Note: the PDK is modified. The flow below ran on ASAP7 with modified .lib files, in which the cells' delays, pin capacitances and power were randomly rescaled. The results are therefore not those of the original ASAP7. The other PDK files (.lef, .gds, wire RC) are unchanged.

### src/rtl/rv32_pipeline_pkg.sv
`default_nettype none
// +----------------------------------------------------------------------+
// | rv32_pipeline_pkg: shared memory-op encodings, LSU states, trap causes |
// | Rev 1.0                                                              |
// +----------------------------------------------------------------------+
package rv32_pipeline_pkg;

  typedef enum logic [1:0] {
    MEM_NONE  = 2'd0,
    MEM_LOAD  = 2'd1,
    MEM_STORE = 2'd2
  } mem_op_t;

  typedef enum logic [1:0] {
    MEM_B = 2'd0,
    MEM_H = 2'd1,
    MEM_W = 2'd2
  } mem_size_t;

  typedef enum logic [1:0] {
    IDLE      = 2'd0,
    REQ       = 2'd1,
    WAIT_RESP = 2'd2
  } lsu_state_t;

  localparam logic [3:0] CAUSE_LOAD_MISALIGN  = 4'd4;
  localparam logic [3:0] CAUSE_STORE_MISALIGN = 4'd6;

  function automatic logic is_misaligned(input logic [1:0] addr_lo, input logic [1:0] size);
    logic mis;
    mis = 1'b0;
    case (size)
      MEM_B:   mis = 1'b0;
      MEM_H:   mis = addr_lo[0];
      default: mis = (addr_lo != 2'b00);
    endcase
    return mis;
  endfunction

endpackage
`default_nettype wire

### src/rtl/lsu_align.sv
`default_nettype none
// +----------------------------------------------------------------------+
// | lsu_align: store byte-lane steering and load extract/sign-extend     |
// | Rev 1.0                                                              |
// +----------------------------------------------------------------------+
module lsu_align
  import rv32_pipeline_pkg::*;
(
  input  logic [1:0]  st_addr,
  input  logic [1:0]  st_size,
  input  logic [31:0] st_data,
  output logic [3:0]  be,
  output logic [31:0] wdata,
  input  logic [1:0]  ld_addr,
  input  logic [1:0]  ld_size,
  input  logic        ld_unsigned,
  input  logic [31:0] rdata,
  output logic [31:0] ld_data
);

  logic [7:0]  byte_v;
  logic [15:0] half_v;

  // Half lane uses only a[1], so a misaligned half is forced to natural alignment.
  always_comb begin
    be    = 4'hF;
    wdata = st_data;
    case (st_size)
      MEM_B: begin
        be    = 4'b0001 << st_addr;
        wdata = {4{st_data[7:0]}};
      end
      MEM_H: begin
        be    = 4'b0011 << {st_addr[1], 1'b0};
        wdata = {2{st_data[15:0]}};
      end
      default: ;
    endcase
  end

  always_comb begin
    byte_v  = rdata[{ld_addr, 3'b000} +: 8];
    half_v  = ld_addr[1] ? rdata[31:16] : rdata[15:0];
    ld_data = rdata;
    case (ld_size)
      MEM_B:   ld_data = {{24{~ld_unsigned & byte_v[7]}}, byte_v};
      MEM_H:   ld_data = {{16{~ld_unsigned & half_v[15]}}, half_v};
      default: ;
    endcase
  end

endmodule
`default_nettype wire

### src/rtl/lsu_mem_stage.sv
`default_nettype none
// +----------------------------------------------------------------------+
// | lsu_mem_stage: RV32 memory stage (req/gnt/rvalid data port, stalls EX)|
// | Optional misalignment trap: define RV32_LSU_MISALIGN_TRAP_EN          |
// | Rev 1.0                                                              |
// +----------------------------------------------------------------------+
module lsu_mem_stage
  import rv32_pipeline_pkg::*;
#(
  parameter int RESP_TIMEOUT = 0
) (
  input  logic        clk,
  input  logic        rst_n,
  input  logic        ex_valid,
  output logic        ex_ready,
  input  logic [31:0] ex_result,
  input  logic [31:0] ex_store_data,
  input  logic [1:0]  ex_mem_op,
  input  logic [1:0]  ex_mem_size,
  input  logic        ex_unsigned,
  input  logic [4:0]  ex_rd,
  output logic        mem_req,
  input  logic        mem_gnt,
  output logic        mem_we,
  output logic [31:0] mem_addr,
  output logic [3:0]  mem_be,
  output logic [31:0] mem_wdata,
  input  logic        mem_rvalid,
  input  logic [31:0] mem_rdata,
  output logic        wb_valid,
  output logic        wb_we,
  output logic [4:0]  wb_rd,
  output logic [31:0] wb_data,
  output logic        trap_valid,
  output logic [3:0]  trap_cause,
  output logic [31:0] trap_addr
);

  // Timeout is reserved; refuse to elaborate with anything but 0.
  if (RESP_TIMEOUT != 0) begin : g_timeout_reserved
    $error("lsu_mem_stage: RESP_TIMEOUT is reserved and must be 0");
  end

  lsu_state_t  state;
  logic [4:0]  lat_rd;
  logic [1:0]  lat_addr_lo;
  logic [1:0]  lat_size;
  logic        lat_unsigned;
  logic [3:0]  st_be;
  logic [31:0] st_wdata;
  logic [31:0] ld_data;
  logic        accept;
  logic        is_mem;
  logic        trap_now;

  assign ex_ready = (state == IDLE);
  assign accept   = ex_valid & ex_ready;
  assign is_mem   = (ex_mem_op == MEM_LOAD) || (ex_mem_op == MEM_STORE);

  lsu_align u_align (
    .st_addr     (ex_result[1:0]),
    .st_size     (ex_mem_size),
    .st_data     (ex_store_data),
    .be          (st_be),
    .wdata       (st_wdata),
    .ld_addr     (lat_addr_lo),
    .ld_size     (lat_size),
    .ld_unsigned (lat_unsigned),
    .rdata       (mem_rdata),
    .ld_data     (ld_data)
  );

`ifdef RV32_LSU_MISALIGN_TRAP_EN
  assign trap_now = is_mem & is_misaligned(ex_result[1:0], ex_mem_size);

  always_ff @(posedge clk or negedge rst_n) begin
    if (!rst_n) begin
      trap_valid <= 1'b0;
      trap_cause <= 4'd0;
      trap_addr  <= 32'd0;
    end else begin
      trap_valid <= accept & trap_now;
      if (accept & trap_now) begin
        trap_cause <= (ex_mem_op == MEM_STORE) ? CAUSE_STORE_MISALIGN : CAUSE_LOAD_MISALIGN;
        trap_addr  <= ex_result;
      end
    end
  end
`else
  assign trap_now   = 1'b0;
  assign trap_valid = 1'b0;
  assign trap_cause = 4'd0;
  assign trap_addr  = 32'd0;
`endif

  always_ff @(posedge clk or negedge rst_n) begin
    if (!rst_n) begin
      state        <= IDLE;
      mem_req      <= 1'b0;
      mem_we       <= 1'b0;
      mem_addr     <= 32'd0;
      mem_be       <= 4'd0;
      mem_wdata    <= 32'd0;
      wb_valid     <= 1'b0;
      wb_we        <= 1'b0;
      wb_rd        <= 5'd0;
      wb_data      <= 32'd0;
      lat_rd       <= 5'd0;
      lat_addr_lo  <= 2'd0;
      lat_size     <= 2'd0;
      lat_unsigned <= 1'b0;
    end else begin
      wb_valid <= 1'b0;
      case (state)
        IDLE: begin
          if (accept && !is_mem) begin
            wb_valid <= 1'b1;
            wb_we    <= (ex_rd != 5'd0);
            wb_rd    <= ex_rd;
            wb_data  <= ex_result;
          end else if (accept && !trap_now) begin
            state        <= REQ;
            mem_req      <= 1'b1;
            mem_we       <= (ex_mem_op == MEM_STORE);
            mem_addr     <= {ex_result[31:2], 2'b00};
            mem_be       <= st_be;
            mem_wdata    <= st_wdata;
            lat_rd       <= ex_rd;
            lat_addr_lo  <= ex_result[1:0];
            lat_size     <= ex_mem_size;
            lat_unsigned <= ex_unsigned;
          end
        end
        REQ: begin
          if (mem_gnt) begin
            mem_req <= 1'b0;
            if (mem_we) begin
              state    <= IDLE;
              wb_valid <= 1'b1;
              wb_we    <= 1'b0;
              wb_rd    <= lat_rd;
            end else begin
              state <= WAIT_RESP;
            end
          end
        end
        WAIT_RESP: begin
          if (mem_rvalid) begin
            state    <= IDLE;
            wb_valid <= 1'b1;
            wb_we    <= (lat_rd != 5'd0);
            wb_rd    <= lat_rd;
            wb_data  <= ld_data;
          end
        end
        default: state <= IDLE;
      endcase
    end
  end

endmodule
`default_nettype wire

### config.mk
export PLATFORM = asap7
export DESIGN_NAME = lsu_mem_stage
export DESIGN_NICKNAME = d
export VERILOG_FILES = /design/src/rtl/rv32_pipeline_pkg.sv /design/src/rtl/lsu_align.sv /design/src/rtl/lsu_mem_stage.sv
export SDC_FILE = /design/constraint.sdc
export NUM_CORES = 1
export LEC_CHECK = 0
export ABC_AREA = 1
export BUFFER_PORTS_ARGS = -buffer_cell BUFx2_ASAP7_75t_R
export CAP_MARGIN = 10
export CORE_MARGIN = 1.2
export CORE_UTILIZATION = 40
export CORNER = TC
export DETAILED_ROUTE_END_ITERATION = 16
export HOLD_SLACK_MARGIN = 12.0
export PLACE_DENSITY = 0.68
export SKIP_CTS_REPAIR_TIMING = 1
export SKIP_LAST_GASP = 1
export SLEW_MARGIN = 20
export SYNTH_ARGS = -nofsm -noshare
export SYNTH_HDL_FRONTEND = slang
export SYNTH_SLANG_ARGS = --single-unit
export TC_NLDM_LIB_FILES = /design/modified/asap7sc7p5t_AO_RVT_TT_nldm_211120.lib /design/modified/asap7sc7p5t_INVBUF_RVT_TT_nldm_220122.lib /design/modified/asap7sc7p5t_OA_RVT_TT_nldm_211120.lib /design/modified/asap7sc7p5t_SIMPLE_RVT_TT_nldm_211120.lib /design/modified/asap7sc7p5t_SEQ_RVT_TT_nldm_220123.lib
### constraint.sdc
# times in ps, capacitances in fF
create_clock -name clk -period 290 [get_ports clk]
set_input_delay 43.5 -clock clk [delete_from_list [all_inputs] [get_ports clk]]
set_output_delay 43.5 -clock clk [all_outputs]
set_load 5 [all_outputs]
### asap7_excerpts/config.mk
# Some lines of asap7/config.mk
# The design's config.mk overrides what is set with ?=.
export DONT_USE_CELLS          = *x1p*_ASAP7* *xp*_ASAP7*
export DONT_USE_CELLS          += SDF* ICG*
export IO_PLACER_H             ?= M4
export IO_PLACER_V             ?= M5
export PLACE_DENSITY ?= 0.60
export MIN_ROUTING_LAYER       ?= M2
export MIN_CLK_ROUTING_LAYER   ?= M4
export MAX_ROUTING_LAYER       ?= M7
### asap7_excerpts/tech.lef
# Some lines of asap7/lef/asap7_tech_1x_201209.lef
LAYER M1
  TYPE ROUTING ;
  DIRECTION VERTICAL ;
  PITCH 0.036 ;
  WIDTH 0.018 ;
END M1
LAYER M2
  TYPE ROUTING ;
  DIRECTION HORIZONTAL ;
  WIDTH 0.018 ;
  PITCH 0.045 0.036 ;
END M2
LAYER M3
  TYPE ROUTING ;
  DIRECTION VERTICAL ;
  PITCH 0.036 ;
  WIDTH 0.018 ;
END M3
LAYER M4
  TYPE ROUTING ;
  DIRECTION HORIZONTAL ;
  PITCH 0.048 ;
  WIDTH 0.024 ;
END M4
LAYER M5
  TYPE ROUTING ;
  DIRECTION VERTICAL ;
  PITCH 0.048 ;
  WIDTH 0.024 ;
END M5
LAYER M6
  TYPE ROUTING ;
  DIRECTION HORIZONTAL ;
  PITCH 0.064 ;
  WIDTH 0.032 ;
END M6
LAYER M7
  TYPE ROUTING ;
  DIRECTION VERTICAL ;
  PITCH 0.064 ;
  WIDTH 0.032 ;
  TYPE ROUTING ;
  DIRECTION VERTICAL ;
END M7
# Some lines of asap7/lef/asap7sc7p5t_28_R_1x_220121a.lef
SITE asap7sc7p5t
  CLASS CORE ;
  SIZE 0.054 BY 0.270 ;
END asap7sc7p5t
### asap7_excerpts/setRC.tcl
# Some lines of asap7/setRC.tcl
# kohm/um and fF/um, for estimates until the routed wires are extracted.
set_layer_rc -layer M2 -resistance 4.62311E-02 -capacitance 1.84542E-01
set_layer_rc -layer M3 -resistance 3.63251E-02 -capacitance 1.53955E-01
set_layer_rc -layer M4 -resistance 2.03083E-02 -capacitance 1.89434E-01
set_layer_rc -layer M5 -resistance 1.93005E-02 -capacitance 1.71593E-01
set_layer_rc -layer M6 -resistance 1.18619E-02 -capacitance 1.76146E-01
set_layer_rc -layer M7 -resistance 1.25311E-02 -capacitance 1.47030E-01
set_wire_rc -signal -resistance 3.23151E-02 -capacitance 1.73323E-01
set_wire_rc -clock -resistance 5.13971E-02 -capacitance 1.44549E-01
### asap7_excerpts/modified/cells.lib
/* Modified .lib (not the original ASAP7 values) */
/* An excerpt, not the whole library; the values are the modified ones that the flow read. Cells:
   for some kinds of gate, the type with the most total area after synthesis (run 1). Some cells of
   the worst setup path after synthesis (run 1) are included. Some of that path's arcs have their
   delay table, with only the index points near the path's slews and loads. The other tables are
   samples, cut to their first index points. Units and nominal conditions, the same in each file,
   are given once. Other cells, attributes and tables are omitted. */
/* /design/modified/asap7sc7p5t_AO_RVT_TT_nldm_211120.lib (modified) */
library (asap7sc7p5t_AO_RVT_TT_nldm_211120) {
  delay_model : table_lookup;
  capacitive_load_unit (1,ff);
  leakage_power_unit : "1pW";
  time_unit : "1ps";
  voltage_unit : "1V";
  nom_voltage : 0.7;
  lu_table_template (delay_template_7x7_x1) {
    variable_1 : input_net_transition;
    variable_2 : total_output_net_capacitance;
  }
  power_lut_template (power_template_7x7_x1) {
    variable_1 : input_transition_time;
    variable_2 : total_output_net_capacitance;
  }
  cell (AO21x1_ASAP7_75t_R) {
    area : 0.08748;
    leakage_power () {
      value : 103.133;
    }
    pin (Y) {
      direction : output;
      function : "(A1 * A2) + (B)";
      max_capacitance : 46.08;
      internal_power () {
        related_pin : "B";
        when : "(!A1 * !A2)";
        rise_power (power_template_7x7_x1) {
          index_1 ("5, 10, 20");
          index_2 ("0.72, 1.44, 2.88");
          values ( \
            "0.0929862, 0.0967159, 0.0997694", \
            "0.089159, 0.092678, 0.0958438", \
            "0.0854091, 0.0883749, 0.0923698" \
          );
        }
      }
    }
    pin (A1) {
      direction : input;
      capacitance : 0.539344;
      rise_capacitance : 0.539344;
      fall_capacitance : 0.531055;
    }
    pin (A2) {
      direction : input;
      capacitance : 0.552919;
      rise_capacitance : 0.552919;
      fall_capacitance : 0.552522;
    }
    pin (B) {
      direction : input;
      capacitance : 0.553615;
      rise_capacitance : 0.547575;
      fall_capacitance : 0.553615;
    }
  }
  cell (AOI21x1_ASAP7_75t_R) {
    area : 0.11664;
    pin (Y) {
      direction : output;
      function : "(!A1 * !B) + (!A2 * !B)";
      max_capacitance : 23.04;
      timing () {
        related_pin : "A2";
        timing_sense : negative_unate;
        timing_type : combinational;
        cell_rise (delay_template_7x7_x1) {
          index_1 ("20, 40");
          index_2 ("0.36, 0.72");
          values ( \
            "15.2123, 17.2219", \
            "19.1226, 21.5652" \
          );
        }
      }
    }
    pin (A1) {
      direction : input;
      capacitance : 1.07914;
      rise_capacitance : 1.06587;
      fall_capacitance : 1.07914;
    }
    pin (A2) {
      direction : input;
      capacitance : 0.93439;
      rise_capacitance : 0.93439;
      fall_capacitance : 0.933591;
    }
    pin (B) {
      direction : input;
      capacitance : 1.10034;
      rise_capacitance : 1.10034;
      fall_capacitance : 1.09843;
    }
  }
}
/* /design/modified/asap7sc7p5t_INVBUF_RVT_TT_nldm_220122.lib (modified) */
library (asap7sc7p5t_INVBUF_RVT_TT_nldm_211120) {
  lu_table_template (delay_template_7x7_x1) {
    variable_1 : input_net_transition;
    variable_2 : total_output_net_capacitance;
  }
  cell (BUFx2_ASAP7_75t_R) {
    area : 0.0729;
    leakage_power () {
      value : 121.419;
    }
    pin (Y) {
      direction : output;
      function : "A";
      max_capacitance : 92.16;
    }
    pin (A) {
      direction : input;
      capacitance : 0.491537;
      rise_capacitance : 0.491537;
      fall_capacitance : 0.491492;
    }
  }
  cell (BUFx3_ASAP7_75t_R) {
    area : 0.08748;
    pin (Y) {
      direction : output;
      function : "A";
      max_capacitance : 92.16;
      timing () {
        related_pin : "A";
        timing_sense : positive_unate;
        timing_type : combinational;
        cell_fall (delay_template_7x7_x1) {
          index_1 ("20, 40, 80");
          index_2 ("5.76, 11.52, 23.04");
          values ( \
            "26.8539, 33.0971, 45.2753", \
            "33.0412, 39.4707, 51.5341", \
            "41.6574, 48.3068, 60.4886" \
          );
        }
      }
    }
    pin (A) {
      direction : input;
      capacitance : 0.579223;
      rise_capacitance : 0.579223;
      fall_capacitance : 0.579201;
    }
  }
  cell (INVx1_ASAP7_75t_R) {
    area : 0.04374;
    leakage_power () {
      value : 37.3459;
    }
    pin (Y) {
      direction : output;
      function : "!A";
      max_capacitance : 46.08;
      timing () {
        related_pin : "A";
        timing_sense : negative_unate;
        timing_type : combinational;
        cell_rise (delay_template_7x7_x1) {
          index_1 ("40, 80, 160");
          index_2 ("1.44, 2.88, 5.76");
          values ( \
            "21.5265, 29.3655, 41.5604", \
            "29.2482, 40.2903, 56.4924", \
            "39.8369, 55.1834, 77.7616" \
          );
        }
      }
    }
    pin (A) {
      direction : input;
      capacitance : 0.588932;
      rise_capacitance : 0.588932;
      fall_capacitance : 0.588665;
    }
  }
}
/* /design/modified/asap7sc7p5t_OA_RVT_TT_nldm_211120.lib (modified) */
library (asap7sc7p5t_OA_RVT_TT_nldm_211120) {
  lu_table_template (delay_template_7x7_x1) {
    variable_1 : input_net_transition;
    variable_2 : total_output_net_capacitance;
  }
  power_lut_template (power_template_7x7_x1) {
    variable_1 : input_transition_time;
    variable_2 : total_output_net_capacitance;
  }
  cell (OAI21x1_ASAP7_75t_R) {
    area : 0.11664;
    leakage_power () {
      value : 130.279;
    }
    pin (Y) {
      direction : output;
      function : "(!A1 * !A2) + (!B)";
      max_capacitance : 46.08;
      timing () {
        related_pin : "A2";
        timing_sense : negative_unate;
        timing_type : combinational;
        cell_fall (delay_template_7x7_x1) {
          index_1 ("10, 20");
          index_2 ("0.72, 1.44");
          values ( \
            "10.7059, 13.1717", \
            "13.0093, 15.7928" \
          );
        }
      }
      internal_power () {
        related_pin : "B";
        when : "(!A1 * A2)";
        rise_power (power_template_7x7_x1) {
          index_1 ("5, 10");
          index_2 ("0.72, 1.44");
          values ( \
            "0.21761, 0.219948", \
            "0.211272, 0.215505" \
          );
        }
      }
    }
    pin (A1) {
      direction : input;
      capacitance : 0.823176;
      rise_capacitance : 0.823176;
      fall_capacitance : 0.811817;
    }
    pin (A2) {
      direction : input;
      capacitance : 0.704848;
      rise_capacitance : 0.704848;
      fall_capacitance : 0.704792;
    }
    pin (B) {
      direction : input;
      capacitance : 0.925511;
      rise_capacitance : 0.923927;
      fall_capacitance : 0.925511;
    }
  }
}
/* /design/modified/asap7sc7p5t_SIMPLE_RVT_TT_nldm_211120.lib (modified) */
library (asap7sc7p5t_SIMPLE_RVT_TT_nldm_211120) {
  lu_table_template (delay_template_7x7_x1) {
    variable_1 : input_net_transition;
    variable_2 : total_output_net_capacitance;
  }
  cell (AND3x1_ASAP7_75t_R) {
    area : 0.08748;
    leakage_power () {
      value : 69.5244;
    }
    pin (Y) {
      direction : output;
      function : "(A * B * C)";
      max_capacitance : 46.08;
      timing () {
        related_pin : "A";
        timing_sense : positive_unate;
        timing_type : combinational;
        cell_rise (delay_template_7x7_x1) {
          index_1 ("5, 10, 20");
          index_2 ("0.72, 1.44");
          values ( \
            "31.7596, 37.2441", \
            "33.6386, 39.1916", \
            "37.7944, 43.1878" \
          );
        }
      }
    }
    pin (A) {
      direction : input;
      capacitance : 0.448214;
      rise_capacitance : 0.447718;
      fall_capacitance : 0.448214;
    }
    pin (B) {
      direction : input;
      capacitance : 0.420291;
      rise_capacitance : 0.420291;
      fall_capacitance : 0.411237;
    }
    pin (C) {
      direction : input;
      capacitance : 0.41974;
      rise_capacitance : 0.41974;
      fall_capacitance : 0.409851;
    }
  }
  cell (NAND2x1_ASAP7_75t_R) {
    area : 0.08748;
    pin (Y) {
      direction : output;
      function : "(!A) + (!B)";
      max_capacitance : 46.08;
      timing () {
        related_pin : "A";
        timing_sense : negative_unate;
        timing_type : combinational;
        cell_rise (delay_template_7x7_x1) {
          index_1 ("40, 80, 160");
          index_2 ("0.72, 1.44");
          values ( \
            "33.2771, 39.4997", \
            "45.5383, 54.3621", \
            "63.0758, 75.1184" \
          );
        }
      }
    }
    pin (A) {
      direction : input;
      capacitance : 1.00999;
      rise_capacitance : 1.00999;
      fall_capacitance : 0.97305;
    }
    pin (B) {
      direction : input;
      capacitance : 1.01014;
      rise_capacitance : 1.00862;
      fall_capacitance : 1.01014;
    }
  }
  cell (NAND2x2_ASAP7_75t_R) {
    area : 0.1458;
    leakage_power () {
      value : 213.491;
    }
    pin (Y) {
      direction : output;
      function : "(!A) + (!B)";
      max_capacitance : 92.16;
    }
    pin (A) {
      direction : input;
      capacitance : 1.96049;
      rise_capacitance : 1.96049;
      fall_capacitance : 1.88449;
    }
    pin (B) {
      direction : input;
      capacitance : 2.08031;
      rise_capacitance : 2.0789;
      fall_capacitance : 2.08031;
    }
  }
  cell (NOR2x1_ASAP7_75t_R) {
    area : 0.08748;
    leakage_power () {
      value : 90.2691;
    }
    pin (Y) {
      direction : output;
      function : "(!A * !B)";
      max_capacitance : 46.08;
      timing () {
        related_pin : "B";
        timing_sense : negative_unate;
        timing_type : combinational;
        cell_fall (delay_template_7x7_x1) {
          index_1 ("20, 40");
          index_2 ("0.72, 1.44, 2.88");
          values ( \
            "18.6914, 23.7346, 31.7872", \
            "24.4453, 31.319, 41.9269" \
          );
        }
      }
    }
    pin (A) {
      direction : input;
      capacitance : 1.07146;
      rise_capacitance : 1.03121;
      fall_capacitance : 1.07146;
    }
    pin (B) {
      direction : input;
      capacitance : 1.08838;
      rise_capacitance : 1.08838;
      fall_capacitance : 1.08574;
    }
  }
  cell (OR3x1_ASAP7_75t_R) {
    area : 0.08748;
    leakage_power () {
      value : 140.277;
    }
    pin (Y) {
      direction : output;
      function : "(A) + (B) + (C)";
      max_capacitance : 46.08;
      timing () {
        related_pin : "A";
        timing_sense : positive_unate;
        timing_type : combinational;
        cell_rise (delay_template_7x7_x1) {
          index_1 ("5, 10");
          index_2 ("0.72, 1.44");
          values ( \
            "16.6309, 20.4562", \
            "18.7255, 22.5436" \
          );
        }
      }
    }
    pin (A) {
      direction : input;
      capacitance : 0.621084;
      rise_capacitance : 0.621084;
      fall_capacitance : 0.618883;
    }
    pin (B) {
      direction : input;
      capacitance : 0.580715;
      rise_capacitance : 0.56883;
      fall_capacitance : 0.580715;
    }
    pin (C) {
      direction : input;
      capacitance : 0.581015;
      rise_capacitance : 0.568022;
      fall_capacitance : 0.581015;
    }
  }
  cell (TIEHIx1_ASAP7_75t_R) {
    area : 0.04374;
    leakage_power () {
      value : 0.903138;
    }
    pin (H) {
      direction : output;
      function : "1";
    }
  }
  cell (XNOR2x2_ASAP7_75t_R) {
    area : 0.16038;
    leakage_power () {
      value : 338.248;
    }
    pin (Y) {
      direction : output;
      function : "(A * B) + (!A * !B)";
      max_capacitance : 92.16;
      timing () {
        related_pin : "A";
        timing_sense : positive_unate;
        timing_type : combinational;
        when : "B";
        cell_rise (delay_template_7x7_x1) {
          index_1 ("5, 10, 20");
          index_2 ("1.44, 2.88, 5.76");
          values ( \
            "28.8239, 33.6883, 42.0421", \
            "30.3436, 35.2075, 43.5629", \
            "33.3028, 38.1505, 46.4748" \
          );
        }
      }
    }
    pin (A) {
      direction : input;
      capacitance : 1.06992;
      rise_capacitance : 1.06523;
      fall_capacitance : 1.06992;
    }
    pin (B) {
      direction : input;
      capacitance : 1.03438;
      rise_capacitance : 1.03438;
      fall_capacitance : 0.919347;
    }
  }
}
/* /design/modified/asap7sc7p5t_SEQ_RVT_TT_nldm_220123.lib (modified) */
library (asap7sc7p5t_SEQ_RVT_TT_nldm_220123) {
  lu_table_template (delay_template_7x7) {
    variable_1 : input_net_transition;
    variable_2 : total_output_net_capacitance;
  }
  power_lut_template (passive_power_template_7x1) {
    variable_1 : input_transition_time;
  }
  cell (DFFASRHQNx1_ASAP7_75t_R) {
    area : 0.37908;
    leakage_power () {
      value : 236.615;
    }
    pin (QN) {
      direction : output;
      function : "IQN";
      max_capacitance : 46.08;
      timing () {
        related_pin : "CLK";
        timing_sense : non_unate;
        timing_type : rising_edge;
        cell_fall (delay_template_7x7) {
          index_1 ("5, 10");
          index_2 ("2.88, 5.76");
          values ( \
            "74.6099, 89.5163", \
            "76.5294, 91.4357" \
          );
        }
      }
    }
    pin (CLK) {
      direction : input;
      capacitance : 0.513818;
      rise_capacitance : 0.513818;
      fall_capacitance : 0.511817;
      internal_power () {
        when : "(!D * !RESETN * !SETN * !QN)";
        rise_power (passive_power_template_7x1) {
          index_1 ("5, 10, 20");
          values ( \
            "0.242983, 0.240338, 0.235897" \
          );
        }
      }
    }
    pin (D) {
      direction : input;
      capacitance : 0.623464;
      rise_capacitance : 0.623464;
      fall_capacitance : 0.620218;
    }
    pin (RESETN) {
      direction : input;
      capacitance : 0.821167;
      rise_capacitance : 0.821167;
      fall_capacitance : 0.81843;
    }
    pin (SETN) {
      direction : input;
      capacitance : 1.19819;
      rise_capacitance : 1.19574;
      fall_capacitance : 1.19819;
    }
    ff (IQN,IQNN) {
      clear : "!SETN";
      clocked_on : "CLK";
      next_state : "!D";
      preset : "!RESETN";
    }
  }
}
# results with the modified .lib
**Word level (Yosys, flattened, before mapping)**

Index checks and enable logic that the tools add are counted.

- Bits in registers: 119
- Bits of input ports: 111
- Output and inout port bits: 147
- Logic and storage cells: 82

- Equal/unequal tests: 12
- Shifts and indexed selects: 3
- Muxes and demuxes: 32
- Bitwise gates (word level): 5
- Reduce and logical (&&, ||, !) cells: 16

Operators with widths:

| operator | count |
|---|---|
| $pmux W32 S2 | 3 |
| $mux W32 | 2 |
| $shiftx A32 B6 Y8 | 1 |
| $mux W5 | 4 |
| $mux W16 | 1 |
| $pmux W5 S3 | 1 |
| $mux W1 | 11 |
| $mux W2 | 5 |
| $reduce_bool A5 Y1 | 2 |
| $eq A2 B1 Y1 const B | 4 |
| $ne A2 B2 Y1 const B | 4 |
| $pmux W4 S2 | 1 |
| $reduce_and A4 Y1 | 2 |
| $logic_not A2 Y1 | 3 |
| $pmux W1 S3 | 2 |
| $pmux W2 S3 | 1 |
| $reduce_and A3 Y1 | 2 |
| $reduce_and A5 Y1 | 1 |
| $eq A2 B2 Y1 const B | 2 |
| $ne A2 B1 Y1 const B | 2 |
| $reduce_bool A2 Y1 | 2 |
| $shl A1 B2 Y4 const A | 1 |
| $shl A2 B2 Y4 const A | 1 |
| $and A1 B1 Y1 | 3 |
| 6 further kinds | 7 |

**Depth between registers and ports, before layout**

Gate-level depths: netlist (run 1).

- Word-level depth: 6
- Mapped depth: 10
- Depth with buffers taken out: 7

**By module**

From an unflattened synthesis (run 1), not the netlist that was laid out.

- Cells, all modules: 947
- Area, all modules: 115.707 µm²

By module, submodules not included:

| module | times used | cells an instance | area an instance (µm²) | sequential area each (µm²) |
|---|---|---|---|---|
| lsu_mem_stage | 1 | 737 | 94.857 | 45.111 |
| lsu_align | 1 | 210 | 20.849 | 0.000 |

**Least setup slack after synthesis (run 1)**

OpenSTA, ideal clock, no wires.

- Kind: register to register
- Start point: reg lat_size[1]
- End point: reg wb_data[21]
- Library setup time: 8.8 ps
- Arrival: 292.5 ps
- Data required time: 281.2 ps
- Path slack: -11.3 ps
- Cell stages (with the launch flop): 8
- Path buffers: 1
- Period minus slack after synthesis: 301.3 ps
- Cell sequence: DFFASRHQNx1 > INVx1 > NOR2x1 > NAND2x1 > OAI21x1 > BUFx3 > AOI21x1 > OAI21x1

- Longest elaborated chain between the ends: 4
- Elaborated cells between the ends (all ways): 5
- Classes of those cells: eq/ne (1); mux (3); reduce/logical (1)

RTL lines:

| item | RTL line | source |
|---|---|---|
| from (decl) | lsu_mem_stage.sv:47 | `logic [1:0] lat_size;` |
| from (signal assigned) | lsu_mem_stage.sv:130 | `lat_size <= ex_mem_size;` |
| $eq A2 B1 Y1 or $logic_not A2 Y1 (tied branches) | lsu_align.sv:45 | `case (ld_size)` |
| $pmux W32 S2 * | lsu_align.sv:45 |  |
| $mux W32 * | lsu_mem_stage.sv:148 | `if (mem_rvalid) begin` |
| $pmux W32 S2 * | lsu_mem_stage.sv:114 | `case (state)` |
| to (signal assigned) | lsu_mem_stage.sv:120 | `wb_data <= ex_result;` |
| to (signal assigned) | lsu_mem_stage.sv:153 | `wb_data <= ld_data;` |
| to (decl) | lsu_mem_stage.sv:33 | `output logic [31:0] wb_data,` |

Every way passes the cells marked *; elsewhere a longest branch is shown, timed or not. The select of a mux whose other input is x is not followed.
A chain may end at the register's enable or synchronous reset.

**Worst setup path after layout (run 1)**

- Start point: reg state[1]
- End point: reg mem_addr[16]

- Longest elaborated chain between the ends: 5

RTL lines:

| item | RTL line | source |
|---|---|---|
| from (decl) | lsu_mem_stage.sv:44 | `lsu_state_t state;` |
| from (signal assigned) | lsu_mem_stage.sv:98 | `state <= IDLE;` |
| from (signal assigned) | lsu_mem_stage.sv:122 | `state <= REQ;` |
| from (signal assigned) | lsu_mem_stage.sv:138 | `state <= IDLE;` |
| $logic_not A2 Y1 * | lsu_mem_stage.sv:56, lsu_mem_stage.sv:114 |  |
| $and A1 B1 Y1 | lsu_mem_stage.sv:57 | `assign accept = ex_valid & ex_ready;` |
| $logic_and A1 B1 Y1 | lsu_mem_stage.sv:116 | `if (accept && !is_mem) begin` |
| $not A1 Y1 (no source line) | -- |  |
| $reduce_and A3 Y1 (no source line) * | -- |  |
| to (signal assigned) | lsu_mem_stage.sv:125 | `mem_addr <= {ex_result[31:2], 2'b00};` |
| to (decl) | lsu_mem_stage.sv:25 | `output logic [31:0] mem_addr,` |

Every way passes the cells marked *; elsewhere a longest branch is shown, timed or not.

**Cells and area after synthesis (run 1), for the excerpt's cell types**

Cells by type:

| cell type | count | area of all instances (µm²) |
|---|---|---|
| DFFASRHQNx1 | 119 | 45.111 |
| OAI21x1 | 100 | 11.664 |
| AO21x1 | 112 | 9.798 |
| INVx1 | 149 | 6.517 |
| BUFx2 | 80 | 5.832 |
| AND3x1 | 60 | 5.249 |
| AOI21x1 | 44 | 5.132 |
| NAND2x2 | 28 | 4.082 |
| NAND2x1 | 33 | 2.887 |
| NOR2x1 | 18 | 1.575 |
| OR3x1 | 9 | 0.787 |
| BUFx3 | 8 | 0.700 |
| XNOR2x2 | 1 | 0.160 |
| TIEHIx1 | 1 | 0.044 |
| types not in the excerpt (15) | 82 | 9.783 |
| all cells | 844 | 109.321 |

**Worst setup path after synthesis (run 1), arc by arc**

OpenSTA, ideal clock, no wires.

- Kind: register to register
- Launch clock arrival: 0.0 ps

Arc by arc:

| cell type | pins | edges | input slew (ps) | fanout | load (fF) | arc delay (ps) |
|---|---|---|---|---|---|---|
| DFFASRHQNx1 | CLK->QN | rise->fall | 0.0 | 8 | 4.13 | 79.1 |
| INVx1 | A->Y | fall->rise | 51.1 | 4 | 2.62 | 30.8 |
| NOR2x1 | B->Y | rise->fall | 36.4 | 3 | 2.11 | 34.7 |
| NAND2x1 | A->Y | fall->rise | 44.3 | 1 | 0.92 | 36.4 |
| OAI21x1 | B->Y | rise->fall | 36.7 | 7 | 6.18 | 40.3 |
| BUFx3 | A->Y | fall->fall | 54.4 | 10 | 9.34 | 40.2 |
| AOI21x1 | A2->Y | fall->rise | 25.3 | 1 | 0.70 | 18.3 |
| OAI21x1 | A2->Y | rise->fall | 19.8 | 1 | 0.62 | 12.6 |

- Arrival: 292.5 ps
- Data required time: 281.2 ps
- Path slack: -11.3 ps

# results with the modified .lib
==> metrics.md, run 1 <==
| Metric | Value |
|---|---|
| Outcome | `completed` |
| Final Hold Viols | `0` |
| DRC viols | `0` |
| Vias in the first global route | `7909` |
| Core area | `267 um^2` |
| Cell mode on critical path | `BUFx3` |
| Die X-Extent | `18.9 um` |
| Worst Hold Class | `in -> async` |
| Worst R2R Start | `state[1]` |
| WS Path Type | `reg -> reg` |
| CTS tree | `done` |
| Most instantiated library cell after synthesis | `INVx1` |
| Library cells used by synthesis | `29` |
| Clk buf depth | `2` |
| Worst slack, placed | `-11.6 ps` |
| Fillers | `1431` |
| R2R cell count | `5` |
| CP max FO | `27` |
| Placed cell count | `1295` |
| DR iter-0 viols | `164` |
| IO buf count | `218` |
| Start point of the critical path | `state[1]` |
| # Max-Cap Violations | `0` |
| Fin Clk Skew | `3.69 ps` |
| Mapped Avg Cell Area | `0.130 um^2` |
| Final WL | `2920 um` |
| Post-route ant nets | `0` |
| Max-slew headroom | `0.486` |
| DP HPWL | `2300 um` |
| Fin crit share | `0.971` |
| Initial Util | `0.410` |
| Nets | `1410` |
| GP Congestion | `0.572` |
| Multi-input logic area | `49.3 um^2` |
| Clock transition at path regs | `15 ps` |
| Cell Rows | `60` |
| Register area | `45.1 um^2` |
| First-pass GRT wire length | `4320 um` |
| Share of layout cells above drive strength 1 | `0.374` |
| Synth area leaders | `DFFASRHQNx1 41%, OAI21x1 11%, AO21x1 9.0%` |
| Largest area contributor in the netlist | `DFFASRHQNx1` |
| Mapped Area | `109 um^2` |
| CP Data Required Time | `345 ps` |
| CTS Root Cell | `BUFx4` |
| Depth of the CTS H-tree | `4` |
| Crit path cell chain | `AND3x1 -> BUFx3 -> NAND2x2 -> BUFx3 -> AO21x1` |
| Fin worst setup slack | `8.38 ps` |
| Ys Warns | `1` |
| Via/cell ratio | `6.34` |
| Unrepaired setup endpoints after global routing | `yes` |
| Worst-Margin Slew | `164 ps` |
| Min cycle time layout | `282 ps` |
| ANT cells | `0` |
| Worst skew pair latency | `76 ps` |
| Largest net degree at the start of global routing | `37` |
| FMAX | `3.55 GHz` |
| Seq/Total Area, Yosys | `0.413` |
| Async SR Flop Fraction | `1.00` |
| Gr usage total | `0.0943` |
| Total number of vias | `9054` |
| DRT Pass-1 Iters | `4` |
| CP Launch Type | `flop` |
| Max incr delay on CP | `64 ps` |
| Worst vdd ir | `8.18 mV` |
| Synth Register Bits | `119` |
| CTS Buf Count | `17` |
| IO Count | `258` |
| Final Slew Violations | `0` |
| Area Growth Syn to Fin | `34.1%` |
| Crit end category | `flop` |
| Leak | `91.9 nW` |
| Final setup viols | `0` |
| Die area | `358 um^2` |
| Synth top cells by count | `149 x INVx1, 119 x DFFASRHQNx1, 112 x AO21x1, 100 x OAI21x1, 80 x BUFx2` |
| Post-synthesis cell count | `844` |
| Die height | `18.9 um` |
| PD cells | `20000 mW/mm^2` |
| Post-synth top area share | `0.413` |
| GRT overflow | `0` |
| Main synth FF type | `DFFASRHQNx1` |
| Arrival time worst endpoint | `337 ps` |
| Cell Count, Final, Fillers Out | `1429` |
| Wire length per cell | `2.04 um` |
| Crit path max-delay cell type | `DFFASRHQNx1` |
| Clock sink count | `119` |
==> worst paths after layout <==
path / endpoint / slack, ps
setup / recovery: mem_addr[16] / 8
hold / removal: mem_addr[15] / 12
setup reg to reg: mem_addr[16] / 8
hold reg to reg: wb_rd[4] / 62
max in group asynchronous: lat_addr_lo[1] / 198
min in group clk: mem_wdata[21] / 13
==> kinds of logic (layout without fill, tap and decap cells) <==
| kind of cell | count (synthesis) | count (layout) | synth area share |
|---|---|---|---|
| buffers and inverters | 250 | 559 | 0.136 |
| other | 2 | 158 | 0.000800 |
| AOI/OAI and AO/OA | 291 | 291 | 0.288 |
| xor gates and xnor gates | 2 | 2 | 0.00293 |
| DFF | 119 | 119 | 0.413 |
| and+or+nand+nor | 180 | 180 | 0.159 |
==> area by class of cell <==
| class | count | area share |
|---|---|---|
| Tap cell | 120 | 0.0239 |
| Multi-Input combinational cell | 473 | 0.336 |
| Clock buffer | 23 | 0.0325 |
| Inverter | 154 | 0.0472 |
| Tie cell | 158 | 0.0471 |
| Timing Repair Buffer | 376 | 0.202 |
| Sequential cell | 119 | 0.308 |
| Clock inverter | 6 | 0.00348 |
==> placed cells by master, fill, tap and decap left out, drive strengths merged, types with 39 or more instances in the layout <==
cell type | netlist | routed
AOI21 | 44 | 44
AND3 | 60 | 60
AO21 | 112 | 112
NAND2 | 61 | 61
BUF | 96 | 399
OAI21 | 100 | 100
TIELO | 1 | 39
TIEHI | 1 | 119
INV | 154 | 160
DFFASRHQN | 119 | 119
==> through the flow <==
| step | hold WS, ps | cell area, um^2 | setup TNS, ps | utilization | total power [mW] |
|---|---|---|---|---|---|
| after floorplan | 20.0 | 116 | 0 | - | 2.13 |
| after global placement | 58.9 | 133 | -133 | 0.499 | 2.47 |
| after detailed placement | 60.1 | 133 | -177 | 0.499 | 2.48 |
| after CTS | -25.3 | 138 | -48.8 | 0.519 | 2.92 |
| after global routing | 12.0 | 147 | -28.9 | 0.550 | 3.05 |
| final | 12.4 | 147 | 0 | 0.550 | 2.93 |
==> layer usage <==
metal  track usage  routed length [um]  up-vias
M4          0.0467                 355      125
M2           0.209                1070     4833
M6               0                   0        0
M5          0.0277                 105        0
M3           0.181                1380      667
M1               -                   -     3429
M7               0                   0        -
==> power breakdown <==
group | total [mW] | switching (mW) | internal, mW
Clock | 0.437 | 0.220 | 0.217
Sequential | 0.820 | 0.0859 | 0.734
Combinational | 1.67 | 1.16 | 0.509
Total | 2.93 | 1.47 | 1.46
==> state kept, by name, summed over array words and instances (netlist names), 2 cells and up <==
signal	cells
mem_wdata	32
wb_data	32
mem_addr	30
lat_rd	5
wb_rd	5
mem_be	4
lat_addr_lo	2
lat_size	2
state	2
==> critical path: cells and delay by family, from the launching register on <==
kind / cells / cell delay (ps)
flops: 1 / 64
buf+inv: 2 / 70
compound gates: 1 / 39
simple gates: 2 / 69
(Power assumes the default switching activity.)
==> run 2, diff against run 1 <==
--- a/config.mk
+++ b/config.mk
@@ -13,6 +13,7 @@
 export CORNER = TC
 export DETAILED_ROUTE_END_ITERATION = 16
 export HOLD_SLACK_MARGIN = 12.0
+export MAX_ROUTING_LAYER = M5
 export PLACE_DENSITY = 0.68
 export SKIP_CTS_REPAIR_TIMING = 1
 export SKIP_LAST_GASP = 1
# results with the modified .lib
==> run 2 against run 1 <==
- non-clock buffer count increased by 6
- first-iteration DRC count up 1.2%
- global-route usage up 3.1 points
- die area stayed put
- cell count increased by 0.49%
- register-to-register slack lost 2 ps
- critical endpoint is now lat_rd[3]
- worst setup slack worse by 1.6 ps
- cell area grew 0.20%
- utilization up 0.11 points
- flip-flop and latch count unchanged
==> metrics.md, run 2 (synthesis results as in run 1) <==
| Metric | Value |
|---|---|
| Outcome | `completed` |
| Wire length per cell | `2.03 um` |
| DP Area | `133 um^2` |
| Worst R2R Start | `state[1]` |
| Crit end category | `flop` |
| First-pass GRT wire length | `4390 um` |
| Net switching power figure | `1.47 mW` |
| Cell Rows | `60` |
| R2R cell count | `7` |
| Comb pwr share | `0.570` |
| DR iter-0 viols | `166` |
| Final setup viols | `0` |
| Vias in the first global route | `8097` |
| Fin crit share | `0.976` |
| # Max-Cap Violations | `0` |
| Depth of the CTS H-tree | `4` |
| Flop2flop setup slack | `7 ps` |
| Largest net degree at the start of global routing | `37` |
| Die area | `358 um^2` |
| Final WL | `2920 um` |
| CP max FO | `24` |
| Post-route ant nets | `0` |
| Clock power frac | `0.150` |
| GRT overflow | `0` |
| Gr usage total | `0.125` |
| Critical Path Sink | `lat_rd[3]` |
| WS Path Type | `reg -> reg` |
| CP Launch Type | `flop` |
| Most common cell after layout, fill and taps aside | `BUFx2` |
| Clk buf depth | `2` |
| Setup TNS | `0 ps` |
| Share of layout cells above drive strength 1 | `0.376` |
| Arrival time worst endpoint | `336 ps` |
| Die X-Extent | `18.9 um` |
| Clock sink count | `119` |
| Unrepaired setup endpoints after global routing | `yes` |
| Fin Clk Skew | `3.87 ps` |
| Min cycle time layout | `283 ps` |
| Final Slew Violations | `0` |
| Worst vdd ir | `8.39 mV` |
| CTS tree | `done` |
| Initial Util | `0.410` |
| ANT cells | `0` |
| GP Congestion | `0.629` |
| CP Data Required Time | `342 ps` |
| Worst skew pair latency | `77 ps` |
| Area Growth Syn to Fin | `34.4%` |
| DRT Pass-1 Iters | `3` |
| Switching fraction of total power | `0.501` |
| IO Count | `258` |
| Leak | `92.0 nW` |
| Total number of vias | `9122` |
| Commonest cells after routing, fill and taps aside | `320 x BUFx2, 147 x INVx1, 119 x DFFASRHQNx1, 119 x TIEHIx1, 111 x AO21x1` |
| Clock transition at path regs | `15 ps` |
| Sequential Power Share | `0.280` |
| Worst Hold Class | `in -> reg` |
| Top flop regs | `mem_wdata x32, wb_data x32, mem_addr x30` |
| Final Hold Viols | `0` |
| Worst-Margin Slew | `159 ps` |
| Start point of the critical path | `state[1]` |
| Die height | `18.9 um` |
| RR Endpoint | `lat_rd[3]` |
| DRC viols | `0` |
| Post-route cell area | `147 um^2` |
| CTS Buf Count | `17` |
| CTS Root Cell | `BUFx4` |
| PD cells | `19900 mW/mm^2` |
| Hold WS | `13.3 ps` |
| Max-slew headroom | `0.504` |
| Internal power | `1.46 mW` |
| DP HPWL | `2320 um` |
| Core area | `267 um^2` |
| Via/cell ratio | `6.35` |
| FMAX | `3.53 GHz` |
| Nets | `1416` |
| IO buf count | `218` |
-- run 2: critical path, stage by stage (launching register included) --
cell	delay, ps
DFFASRHQNx1	64
AND3x1	49
BUFx3	27
NAND2x2	24
INVx2	21
BUFx6f	29
NAND2x1	23
OAI21x1	13
-- run 2: worst min-delay path by stage --
stage | start | to | depth (start not counted)
floorplan | rst_n | lat_addr_lo[0] | 0
global placement | rst_n | mem_addr[12] | 1
detailed placement | rst_n | mem_addr[13] | 1
CTS | rst_n | mem_addr[13] | 1
global route | ex_store_data[15] | mem_wdata[31] | 4
finish | ex_store_data[9] | mem_wdata[9] | 3
-- run 2: area by class of cell --
cell class	instances	area (um^2)
fill	1465	120
multi-input combinational	473	49.3
sequential	119	45.1
timing repair buffer	382	29.9
inverter	154	6.93
tie	158	6.91
clock buffer	24	4.83
tap	120	3.50
clock inverter	6	0.510
-- run 2: metrics by stage --
| stage | worst slack [ps] | utilization | total power [mW] | cells |
|---|---|---|---|---|
| final | 6.82 | 0.551 | 2.93 | 1436 |
| after global routing | -6.47 | 0.551 | 3.05 | 1436 |
| after CTS | -5.61 | 0.519 | 2.92 | 1325 |
| after detailed placement | -12.7 | 0.499 | 2.48 | 1295 |
| after global placement | -8.60 | 0.499 | 2.47 | 1295 |
| after floorplan | 5.28 | - | 2.13 | 1000 |
-- run 2: power groups by stage --
stage / sequential, mW / combinational, mW / clock (mW)
floorplan: 0.819 / 1.31 / 0
global placement: 0.826 / 1.64 / 0
detailed placement: 0.829 / 1.65 / 0
CTS: 0.821 / 1.65 / 0.442
global route: 0.832 / 1.76 / 0.460
finish: 0.820 / 1.67 / 0.439
-- run 2: layer usage --
metal	vias up	routed length [um]	global-route usage
M3	672	1370	0.181
M6	0	0	-
M4	128	348	0.0433
M5	0	123	0.0310
M1	3442	-	-
M2	4880	1080	0.218
M7	-	0	-
==> run 3, diff against run 2 <==
--- a/config.mk
+++ b/config.mk
@@ -8,13 +8,14 @@
 export ABC_AREA = 1
 export BUFFER_PORTS_ARGS = -buffer_cell BUFx2_ASAP7_75t_R
 export CAP_MARGIN = 10
-export CORE_MARGIN = 1.2
+export CORE_MARGIN = 2
 export CORE_UTILIZATION = 40
 export CORNER = TC
+export CTS_BUF_LIST = BUFx4_ASAP7_75t_R
 export DETAILED_ROUTE_END_ITERATION = 16
 export HOLD_SLACK_MARGIN = 12.0
 export MAX_ROUTING_LAYER = M5
-export PLACE_DENSITY = 0.68
+export PLACE_DENSITY = 0.76
 export SKIP_CTS_REPAIR_TIMING = 1
 export SKIP_LAST_GASP = 1
 export SLEW_MARGIN = 20
# results with the modified .lib
==> run 3 against run 2 <==
- count of clock-buffer cells in the layout fell by 6
- combinational power barely moved
- global-route usage fell by 1.5 points
- cell count fell by 1.9%
- non-clock buffer count fell by 28
- clock power fell by 35%
- flip-flop and latch count did not move
- maximum frequency rose by 1.2%
- critical path depth rose by 1
- clock skew rose by 1.4 ps
==> metrics.md, run 3 (synthesis results as in run 1) <==
| Metric | Value |
|---|---|
| Via/cell ratio | `6.38` |
| Gr usage total | `0.110` |
| Leak | `85.9 nW` |
| End-of-flow core utilization | `0.534` |
| CTS Root Cell | `BUFx4` |
| Worst Hold Class | `in -> reg` |
| # Max-Cap Violations | `0` |
| FMAX | `3.58 GHz` |
| CP Data Required Time | `353 ps` |
| Fin crit share | `0.965` |
| Area Growth Syn to Fin | `30.2%` |
| Final Slew Violations | `0` |
| Depth of the CTS H-tree | `4` |
| DR iter-0 viols | `195` |
| IO buf count | `218` |
| Die area | `422 um^2` |
| First-pass GRT wire length | `4540 um` |
| Largest net degree at the start of global routing | `40` |
| Die height | `20.5 um` |
| WS Path Type | `reg -> reg` |
| Die X-Extent | `20.5 um` |
| Final Hold Viols | `0` |
| ANT cells | `0` |
| Final WL | `3120 um` |
| Post-route ant nets | `0` |
| Min cycle time layout | `280 ps` |
| Placed cell count | `1292` |
| Cell Count, Final, Fillers Out | `1408` |
| Post-route cell area | `142 um^2` |
| Arrival time worst endpoint | `343 ps` |
| Top flop regs | `mem_wdata x32, wb_data x32, mem_addr x30` |
| CP Launch Type | `flop` |
| Most common cell after layout, fill and taps aside | `BUFx2` |
| Cell Rows | `60` |
| Wire length per cell | `2.22 um` |
| IO Count | `258` |
| Fillers | `1389` |
| Max-slew headroom | `0.666` |
| GRT overflow | `0` |
| Crit end category | `flop` |
| Share of layout cells above drive strength 1 | `0.363` |
| Core area | `267 um^2` |
| Flop2flop setup slack | `10 ps` |
| Fin Clk Skew | `5.26 ps` |
| Vias in the first global route | `7962` |
| PD cells | `19500 mW/mm^2` |
| Worst skew pair latency | `70 ps` |
| Initial Util | `0.410` |
| DRT Pass-1 Iters | `4` |
| Final setup viols | `0` |
| CTS tree | `done` |
| GP Congestion | `0.662` |
| Clock sink count | `119` |
| Worst vdd ir | `8.20 mV` |
| Total number of vias | `8981` |
| Multi-input logic area | `49.3 um^2` |
| Worst-Margin Slew | `107 ps` |
| DP Area | `133 um^2` |
| Hold WS | `15.4 ps` |
| Total Power | `2.78 mW` |
| CTS Buf Count | `17` |
| Commonest cells after routing, fill and taps aside | `300 x BUFx2, 147 x INVx1, 119 x DFFASRHQNx1, 119 x TIEHIx1, 112 x AO21x1` |
| DRC viols | `0` |
| DP HPWL | `2470 um` |
| Clock transition at path regs | `21 ps` |
| Register area | `45.1 um^2` |
| CP max FO | `12` |
| Clk buf depth | `2` |
| Outcome | `completed` |
| Nets | `1388` |
==> run 3: cell count changes in the layout (fill, tap and decap cells not counted), moves of 3 or more <==
cell and change:
INVx5 +3, BUFx10 -16, BUFx2 -20, BUFx16f -3
INVx2 +5, BUFx3 -10, BUFx4 +15
==> run 3: final cells by class <==
| cell class | instances | share of cell area |
|---|---|---|
| Timing Repair Buffer | 354 | 0.196 |
| Tie cell | 158 | 0.0485 |
| Clock inverter | 12 | 0.00655 |
| Clock buffer | 18 | 0.0129 |
| Sequential cell | 119 | 0.317 |
| Inverter | 154 | 0.0486 |
| Tap cell | 120 | 0.0246 |
| Multi-Input combinational cell | 473 | 0.346 |
==> run 3: final timing paths <==
check | from | to | cells after the start
max in group asynchronous | rst_n | wb_data[24] | 4
worst min-delay path | ex_store_data[16] | mem_wdata[16] | 4
worst min register to register | wb_we | wb_we | 1
min in group asynchronous | rst_n | wb_data[7] | 4
worst max register to register | state[1] | wb_data[18] | 8
worst max-delay path | state[1] | wb_data[18] | 8
==> run 3: metrics by stage <==
| stage | setup WS (ps) | TNS (ps) |
|---|---|---|
| after floorplan | 5.28 | 0 |
| after global placement | 4.06 | 0 |
| after detailed placement | -2.04 | -2.04 |
| after CTS | -4.91 | -5.31 |
| after global routing | -0.914 | -0.914 |
| final | 10.3 | 0 |
==> run 3: per-layer routing <==
layer / track usage / routed length (um) / up-vias / share of wire
M7: - / 0 / - / 0
M6: - / 0 / 0 / 0
M5: 0.0344 / 203 / 0 / 0.065
M4: 0.0543 / 473 / 151 / 0.15
M3: 0.154 / 1400 / 656 / 0.45
M2: 0.177 / 1050 / 4788 / 0.34
M1: - / - / 3386 / -
==> run 3: critical path, stage by stage, from the launching register on <==
cell         delay (ps)
DFFASRHQNx1          66
AND3x2               62
INVx2                15
OAI21x1              18
BUFx6f               24
INVx8                16
BUFx6f               29
NAND2x2              20
OAI21x1              16
==> run 3: report_power, final <==
part	internal (mW)	total [mW]	switching, mW
clock network	0.0828	0.284	0.201
logic	0.505	1.68	1.17
registers	0.729	0.814	0.0845
